===== src/rtl/dhnf_pkg.sv =====
// Shared types and sizes for the DHNF hazard-detection and forwarding unit.
package dhnf_pkg;

  localparam int REG_ADDR_W  = 5;
  localparam int XLEN        = 32;
  localparam int STALL_CNT_W = 16;

  // One in-flight instruction as seen by the hazard unit.
  typedef struct packed {
    logic                  valid;
    logic [REG_ADDR_W-1:0] rd;
    logic                  is_load;
  } track_entry_t;

  localparam track_entry_t BUBBLE = '0;

endpackage


===== src/rtl/dhnf_match.sv =====
// Per-read-port operand match and forward selection.
// Optional feature macro: DHNF_WB_BYPASS_EN (WB entry also forwards; otherwise
// the register file's write-first bypass covers the WB stage).
module dhnf_match
  import dhnf_pkg::*;
(
  input  logic [REG_ADDR_W-1:0] raddr,
  input  logic                  re,
  input  track_entry_t          ex_entry,
  input  track_entry_t          mem_entry,
  input  track_entry_t          wb_entry,
  input  logic [XLEN-1:0]       ex_data,
  input  logic [XLEN-1:0]       mem_data,
  input  logic [XLEN-1:0]       wb_data,
  output logic                  sel,
  output logic [XLEN-1:0]       data,
  output logic                  load_hit
);

  logic reading;
  logic hit_ex;
  logic hit_mem;
  logic hit_wb;

  // x0 reads never match anything, so the zero register can't be forwarded.
  assign reading = re && (raddr != '0);
  assign hit_ex  = reading && ex_entry.valid  && (ex_entry.rd  == raddr);
  assign hit_mem = reading && mem_entry.valid && (mem_entry.rd == raddr);

`ifdef DHNF_WB_BYPASS_EN
  assign hit_wb  = reading && wb_entry.valid  && (wb_entry.rd  == raddr);
`else
  logic unused_wb;
  assign hit_wb    = 1'b0;
  assign unused_wb = ^{wb_entry, wb_data};
`endif

  // Youngest producer wins; a load still in EX has no data yet, so it
  // blocks older entries and requests a stall instead of forwarding.
  always_comb begin
    sel      = 1'b0;
    data     = '0;
    load_hit = 1'b0;
    if (hit_ex) begin
      if (ex_entry.is_load) begin
        load_hit = 1'b1;
      end else begin
        sel  = 1'b1;
        data = ex_data;
      end
    end else if (hit_mem) begin
      sel  = 1'b1;
      data = mem_data;
    end else if (hit_wb) begin
      sel  = 1'b1;
      data = wb_data;
    end
  end

endmodule


===== src/rtl/dhnf.sv =====
// DHNF: data-hazard detection and forwarding for a 5-stage pipeline.
// Tracks rd of the instructions in EX/MEM/WB, forwards results to the two ID
// read ports and raises a one-cycle load-use stall.
// Optional feature macro: DHNF_WB_BYPASS_EN (see dhnf_match).
module dhnf
  import dhnf_pkg::*;
(
  input  logic                   clk,
  input  logic                   rst,
  input  logic [REG_ADDR_W-1:0]  id_reg1_raddr_i,
  input  logic [REG_ADDR_W-1:0]  id_reg2_raddr_i,
  input  logic                   id_reg1_RE_i,
  input  logic                   id_reg2_RE_i,
  input  logic [REG_ADDR_W-1:0]  id_reg_waddr_i,
  input  logic                   id_reg_we_i,
  input  logic                   id_mem_re_i,
  input  logic [XLEN-1:0]        ex_result_i,
  input  logic [XLEN-1:0]        mem_result_i,
  input  logic [XLEN-1:0]        wb_wdata_i,
  input  logic                   hold_i,
  input  logic                   flush_i,
  output logic                   dhnf_harzard_sel1_o,
  output logic                   dhnf_harzard_sel2_o,
  output logic [XLEN-1:0]        dhnf_forward_data1_o,
  output logic [XLEN-1:0]        dhnf_forward_data2_o,
  output logic                   dhnf_stall_o,
  output logic [STALL_CNT_W-1:0] dhnf_stall_cnt_o
);

  track_entry_t ex_reg;
  track_entry_t mem_reg;
  track_entry_t wb_reg;
  track_entry_t ex_next;

  logic [STALL_CNT_W-1:0] stall_cnt_reg;
  logic [STALL_CNT_W-1:0] stall_cnt_next;

  logic [REG_ADDR_W-1:0] port_raddr [2];
  logic [1:0]            port_re;
  logic [1:0]            port_sel;
  logic [XLEN-1:0]       port_data [2];
  logic [1:0]            port_load_hit;
  logic                  stall;

  assign port_raddr[0] = id_reg1_raddr_i;
  assign port_raddr[1] = id_reg2_raddr_i;
  assign port_re       = {id_reg2_RE_i, id_reg1_RE_i};

  genvar gi;
  generate
    for (gi = 0; gi < 2; gi++) begin : g_port
      dhnf_match u_match (
        .raddr     (port_raddr[gi]),
        .re        (port_re[gi]),
        .ex_entry  (ex_reg),
        .mem_entry (mem_reg),
        .wb_entry  (wb_reg),
        .ex_data   (ex_result_i),
        .mem_data  (mem_result_i),
        .wb_data   (wb_wdata_i),
        .sel       (port_sel[gi]),
        .data      (port_data[gi]),
        .load_hit  (port_load_hit[gi])
      );
    end
  endgenerate

  // A killed ID instruction never consumes its operands, so flush masks the stall.
  assign stall = (|port_load_hit) && !flush_i;

  assign dhnf_harzard_sel1_o  = port_sel[0];
  assign dhnf_harzard_sel2_o  = port_sel[1];
  assign dhnf_forward_data1_o = port_data[0];
  assign dhnf_forward_data2_o = port_data[1];
  assign dhnf_stall_o         = stall;
  assign dhnf_stall_cnt_o     = stall_cnt_reg;

  // Entry entering EX: a bubble when ID is killed or stalled, x0 never tracked.
  always_comb begin
    ex_next = BUBBLE;
    if (!(flush_i || stall)) begin
      ex_next.valid   = id_reg_we_i && (id_reg_waddr_i != '0);
      ex_next.rd      = id_reg_waddr_i;
      ex_next.is_load = id_mem_re_i;
    end
  end

  // Saturating stall-cycle counter.
  always_comb begin
    stall_cnt_next = stall_cnt_reg;
    if (stall && (stall_cnt_reg != '1)) begin
      stall_cnt_next = stall_cnt_reg + STALL_CNT_W'(1);
    end
  end

  // Tracking pipeline and counter; reset beats hold, hold freezes everything.
  always_ff @(posedge clk) begin
    if (rst) begin
      ex_reg        <= BUBBLE;
      mem_reg       <= BUBBLE;
      wb_reg        <= BUBBLE;
      stall_cnt_reg <= '0;
    end else if (!hold_i) begin
      ex_reg        <= ex_next;
      mem_reg       <= ex_reg;
      wb_reg        <= mem_reg;
      stall_cnt_reg <= stall_cnt_next;
    end
  end

endmodule


===== config.mk =====
export PLATFORM = asap7
export DESIGN_NAME = dhnf
export DESIGN_NICKNAME = d
export VERILOG_FILES = /design/src/rtl/dhnf_pkg.sv /design/src/rtl/dhnf_match.sv /design/src/rtl/dhnf.sv
export SDC_FILE = /design/constraint.sdc
export NUM_CORES = 1
export LEC_CHECK = 0
export BUFFER_PORTS_ARGS = -buffer_cell BUFx4_ASAP7_75t_R
export CORE_ASPECT_RATIO = 0.5
export CORE_MARGIN = 2
export CORE_UTILIZATION = 45
export CORNER = BC
export CTS_BUF_LIST = BUFx2_ASAP7_75t_R
export DETAILED_ROUTE_END_ITERATION = 10
export HOLD_SLACK_MARGIN = 3.0
export PLACE_DENSITY = 0.86
export SLEW_MARGIN = 40
export SYNTH_ARGS = -nofsm -noshare
export SYNTH_HDL_FRONTEND = slang
export SYNTH_HIERARCHICAL = 1
export SYNTH_MINIMUM_KEEP_SIZE = 0
export SYNTH_SLANG_ARGS = --single-unit

===== constraint.sdc =====
# times in ps, capacitances in fF
create_clock -name clk -period 310 [get_ports clk]
set_input_delay 77.5 -clock clk [delete_from_list [all_inputs] [get_ports clk]]
set_output_delay 77.5 -clock clk [all_outputs]
set_load 0.5 [all_outputs]

==> results of run 1 <==
-- worst paths after layout --
kind                              endpoint  depth (start not counted)            startpoint
hold / removal        dhnf_stall_cnt_o[15]                          1  dhnf_stall_cnt_o[15]
hold reg to reg       dhnf_stall_cnt_o[15]                          1  dhnf_stall_cnt_o[15]
setup reg to reg      dhnf_stall_cnt_o[14]                         13             ex_reg[4]
setup / recovery  dhnf_forward_data1_o[25]                          7    id_reg1_raddr_i[3]
-- layer usage --
layer	share of wire [%]	global-route usage [%]
M3	45	17.0
M6	0	0
M5	8.3	4.68
M4	11	3.28
M7	0	0
M2	35	19.0
-- timing repair --
item / CTS / global route
cloned: 4 / 2
resized for setup: 63 / 39
pin swaps: 30 / 27
setup buffers: 8 / 7
endpoints found under the setup margin: 64 / 66
hold buffers: 0 / 0
-- worst reg2reg max path, stage by stage (launching register included) --
cell and delay, ps:
DFFHQNx1 40, INVx2 14, XNOR2x1 18, AND4x2 33, BUFx3 18, NAND3x2 12
NOR2x1 14, NOR2x2 13, BUFx3 16, BUFx6f 15, OR3x1 23, OR4x1 29
XNOR2x2 21, AND2x2 14
-- power by group through the flow --
stage	Clock, uW	Combinational, uW	Sequential [uW]
after floorplan	0	54.2	150
after global placement	0	112	150
after detailed placement	0	113	150
after CTS	77.1	118	145
after global routing	82.2	127	145
final	77.6	123	145
-- layout make-up --
class	count	area (um2)
inverters	37	1.72
fillers	517	29.9
flip-flops and latches	29	8.46
multi-input cells	300	35.9
repair buffers	230	25.5
well taps	52	1.52
clock buffers	5	0.365
clock inverters	3	0.175
-- per-stage QoR --
step / cell area, um2 / hold slack, ps
finish: 73.6 / 40.3
CTS: 71.7 / 39.3
detailed placement: 68.9 / 38.9
global route: 73.6 / 41.2
global placement: 68.9 / 38.8
floorplan: 49.8 / 37.2
==> qor.csv, run 1 <==
stage,metric,value,unit
status,status,"complete, but fails checks",
status,violations,negative setup slack,
synthesis,syn_avg_cell_area,0.121,um2
setup_path,cp.arrival,240,ps
clock_tree,clock-sinks,29,
placement,port_buffers,169,
placement,place.gp.congestion,0.583,
floorplan,rows,26,
global_route,grt_pass1_wl,2.58,mm
clock_tree,tritoncts,built,
setup_path,cp_cell_sequence,BUFx4 > XNOR2x1 > AND4x2 > BUFx6f > AND5x1 > AO31x2 > BUFx4,
setup_path,cp_top_family,simple AND/OR/NAND/NOR gates,
clock_tree,cts_buffers,5,
layout,drive_gt1_share,54.3,%
timing,fin_ws,-7.47,ps
global_route,grt_max_degree,35,
pwr,pwr-share-comb,35.6,%
timing,grt_setup_unrepaired,yes,
drt,drt_wl_total,1.72,mm
timing,tns,-160,ps
floorplan,die_h,11.4,um
pwr,switchingPower,108,uW
drt,wl_m3,778,um
drt,drtIter0Drc,153,
timing,setup_violations,47,
drt,dr_wl_m4,194,um
setup_path,r2r_setup_slack,23,ps
timing,maxSlewHeadroom,67.0,%
floorplan,die-area,215,um2
clock_tree,htree_num_levels,2,
layout,final_nets,722,
synthesis,yosys_warnings,34,
setup_path,crit_type,input pin to output port,
drt,drc,0,
pwr,ir_drop,2390,uV
timing,skew,3.48,ps
pwr,seq_power_share,41.9,%
setup_path,critPathBufInv,3,
layout,largest_reg_flops,16,
floorplan,fp.dieW,18.8,um
layout,final_core_util,71.1,%
pwr,internal-power,238,uW
global_route,grt.overflow.total,0,
pwr,powerDensity,4700,mW/mm2
timing,final_hold_viol_count,0,
clock_tree,clock_latency,38,ps
timing,tightest_slew,106,ps
drt,vias,5140,
layout,layout_commonest_cell,BUFx4,
pwr,switching_share,31.2,%
min_path,hp-class,flip-flop to flip-flop,
drt,final_antenna_net_count,0,
drt,wl_per_cell,2.61,um
setup_path,cp_max_fo,21,
layout,final_cell_mix,"BUFx4, AND3x1, BUFx4f",
pwr,power,346,uW
layout,area_delta_synth_final,48.5,%
placement,dp.final_hpwl,1.31,mm
floorplan,pin_count,202,
drt,drt-m2-wl,598,um
timing,period_needed,317,ps
setup_path,critical-path-max-stage-delay,33,ps
global_route,grt_pass1_vias,4819,
flow_run,maxCapViolCount,0,
synthesis,synth_cells,411,
floorplan,initial_core_util,47.9,%
clock_tree,path_clk_slew,23,ps
clock_tree,root_buffer,BUFx2,
drt,drtPass1Iterations,3,
global_route,track_usage,9.01,%
setup_path,cp_slowest_cell,AND5x1,
synthesis,syn_area,49.6,um2
layout,final_cells,656,
pwr,clkPwrFrac,22.5,%
floorplan,coreArea,103,um2
layout,diodes,0,
clock_tree,clockBufferDepth,2,
timing,fin_crit_sh,102,%
placement,dp_slack,-8.80,ps
synthesis,synth_nets,530,
setup_path,end_kind,output port,
placement,dp_cells,627,
setup_path,cp_common_cell,BUFx4,
timing,maxSlewViolCount,0,
timing,clock.fmax,3150,MHz
drt,vias_per_cell,7.84,
pwr,power_leakage,0.0587,uW
setup_path,worstPathRequired,233,ps
setup_path,startpoint_type,input pin,
Power figures use the tool's default switching activity.
==> inputs of run 2 (changes only) <==
ABC_AREA = 1   (was unset)
CORE_UTILIZATION = 48   (was 45)
PLACE_DENSITY = 0.87   (was 0.86)
==> qor.csv, run 2 <==
stage,metric,value,unit,change
status,status,"complete, but fails checks",,unchanged
status,violations,negative setup slack,,unchanged
floorplan,fp.dieW,20.4,um,was 18.8 um
setup_path,end_kind,output port,,unchanged
min_path,min_from,dhnf_stall_cnt_o[15],,unchanged
clock_tree,path_clk_slew,21,ps,was 23 ps
layout,area_delta_synth_final,37.2,%,was 48.5%
placement,dp.final_hpwl,1.36,mm,was 1.31 mm
layout,final_cell_area,88.8,um2,was 73.6 um2
clock_tree,htree_num_levels,2,,unchanged
timing,final_hold_viol_count,0,,unchanged
layout,final_nets,847,,was 722
setup_path,cp.arrival,249,ps,was 240 ps
clock_tree,clock_latency,38,ps,about the same
synthesis,synth_nets,657,,was 530
floorplan,initial_core_util,50.5,%,was 47.9%
min_path,hold_path_end,dhnf_stall_cnt_o[15],,unchanged
pwr,ir_drop,1850,uV,was 2390 uV
layout,layout_commonest_cell,BUFx4,,unchanged
timing,fin_ws,-16.0,ps,was -7.47 ps
drt,vias,5059,,was 5140
timing,grt_setup_unrepaired,yes,,unchanged
setup_path,startpoint,id_reg2_raddr_i[4],,was id_reg1_raddr_i[3]
setup_path,rr_worst_depth,15,,was 13
synthesis,synth_cells,538,,was 411
timing,setup_violations,40,,was 47
timing,fin_crit_sh,105,%,was 102%
drt,wl_per_cell,2.14,um,was 2.61 um
clock_tree,ctsHoldBuffers,0,,unchanged
timing,period_needed,326,ps,was 317 ps
timing,worst_hold_slack,42.9,ps,was 40.3 ps
min_path,hp-class,flip-flop to flip-flop,,unchanged
flow_run,maxCapViolCount,0,,unchanged
setup_path,regToRegStartpoint,ex_reg[2],,was ex_reg[4]
floorplan,die_h,12.2,um,was 11.4 um
placement,dp_cells,762,,was 627
layout,diodes,0,,unchanged
timing,maxSlewViolCount,0,,unchanged
placement,place.gp.congestion,0.553,,was 0.583
clock_tree,root_buffer,BUFx2,,unchanged
min_path,hold_path_depth,1,,unchanged
clock_tree,cts_buffers,5,,unchanged
floorplan,pin_count,202,,unchanged
layout,largest_reg_flops,16,,unchanged
global_route,track_usage,7.68,%,was 9.01%
setup_path,r2r_setup_slack,32,ps,was 23 ps
pwr,powerDensity,4550,mW/mm2,was 4700 mW/mm2
placement,dp_slack,-7.14,ps,was -8.80 ps
floorplan,die-area,249,um2,was 215 um2
global_route,grt_pass1_wl,2.51,mm,was 2.58 mm
drt,drtIter0Drc,60,,was 153
timing,maxSlewHeadroom,61.7,%,was 67.0%
pwr,power_leakage,0.0684,uW,was 0.0587 uW
floorplan,coreArea,128,um2,was 103 um2
synthesis,syn_avg_cell_area,0.120,um2,was 0.121 um2
layout,final_cell_mix,"BUFx4, INVx1, NAND3x1",,"was BUFx4, AND3x1, BUFx4f"
timing,skew,3.35,ps,was 3.48 ps
setup_path,cp_max_fo,15,,was 21
timing,clock.fmax,3070,MHz,was 3150 MHz
drt,drt_wl_total,1.69,mm,was 1.72 mm
setup_path,crit_type,input pin to output port,,unchanged
global_route,grt_max_degree,34,,was 35
layout,final_cells,787,,was 656
synthesis,yosys_warnings,34,,unchanged
timing,tightest_slew,122,ps,was 106 ps
clock_tree,clock-sinks,29,,unchanged
global_route,grt.overflow.total,0,,unchanged
drt,drtPass1Iterations,4,,was 3
setup_path,worstPathRequired,233,ps,about the same
placement,port_buffers,169,,unchanged
clock_tree,clockBufferDepth,2,,unchanged
floorplan,rows,29,,was 26
setup_path,r2r-end,dhnf_stall_cnt_o[13],,was dhnf_stall_cnt_o[14]
drt,vias_per_cell,6.43,,was 7.84
timing,tns,-295,ps,was -160 ps
global_route,grt_pass1_vias,4909,,was 4819
placement,placed_cell_area,82.3,um2,was 68.9 um2
synthesis,syn_area,64.8,um2,was 49.6 um2
layout,drive_gt1_share,54.5,%,was 54.3%
drt,final_antenna_net_count,0,,unchanged
drt,drc,0,,unchanged
setup_path,startpoint_type,input pin,,unchanged
clock_tree,tritoncts,built,,unchanged
-- run 2: final cells by class --
| class | instances | area (um2) |
|---|---|---|
| Clock buffer | 5 | 0.365 |
| Clock inverter | 3 | 0.204 |
| Fill cell | 631 | 39.3 |
| Inverter | 83 | 3.83 |
| Multi-Input combinational cell | 392 | 50.4 |
| Sequential cell | 29 | 8.46 |
| Tap cell | 58 | 1.69 |
| Timing Repair Buffer | 217 | 23.9 |
-- run 2: repair_timing --
item | CTS | global route
setup buffers | 6 | 5
setup endpoints to repair | 67 | 66
cloned | 0 | 6
pin swaps | 2 | 29
gates resized for setup | 14 | 87
-- run 2: routing by layer --
layer / share of wire [%] / GRT usage [%] / vias to the layer above / routed length [um]
M1: - / - / 2025 / -
M2: 34 / 15.3 / 2632 / 581
M3: 48 / 15.6 / 280 / 802
M4: 9.5 / 2.97 / 122 / 161
M5: 8.3 / 3.38 / 0 / 140
M6: 0 / 0 / 0 / 0
M7: 0 / 0 / - / 0
-- run 2: per-stage QoR --
| stage | power [uW] | utilization [%] |
|---|---|---|
| CTS | 395 | 65.8 |
| global route | 417 | 69.3 |
| floorplan | 257 | - |
| global placement | 314 | 64.3 |
| detailed placement | 316 | 64.3 |
| finish | 404 | 69.3 |
-- run 2: power breakdown --
part           internal (uW)  total [uW]  switching [uW]
Clock                   25.9        80.5            54.7
Combinational           90.1         178            87.6
Sequential               144         146            1.70
-- run 2: worst max-delay path, stage by stage --
cell and delay (ps):
BUFx4 19, XOR2x2 26, NOR2x1 9, NAND3x1 18, NOR2x2 21, BUFx12f 22
NAND3x1 19, NAND2x2 7, BUFx4 19
-- run 2: worst max path at each step --
| stage | slack [ps] | to | cells past startpoint |
|---|---|---|---|
| 3_3_place_gp | -6 | dhnf_forward_data2_o[23] | 9 |
| 6_report | -16 | dhnf_forward_data2_o[24] | 9 |
| 3_5_place_dp | -7 | dhnf_forward_data2_o[3] | 9 |
| 5_1_grt | -20 | dhnf_forward_data2_o[19] | 10 |
| 2_1_floorplan | 1 | dhnf_stall_cnt_o[5] | 15 |
| 4_1_cts | -5 | dhnf_forward_data2_o[9] | 9 |
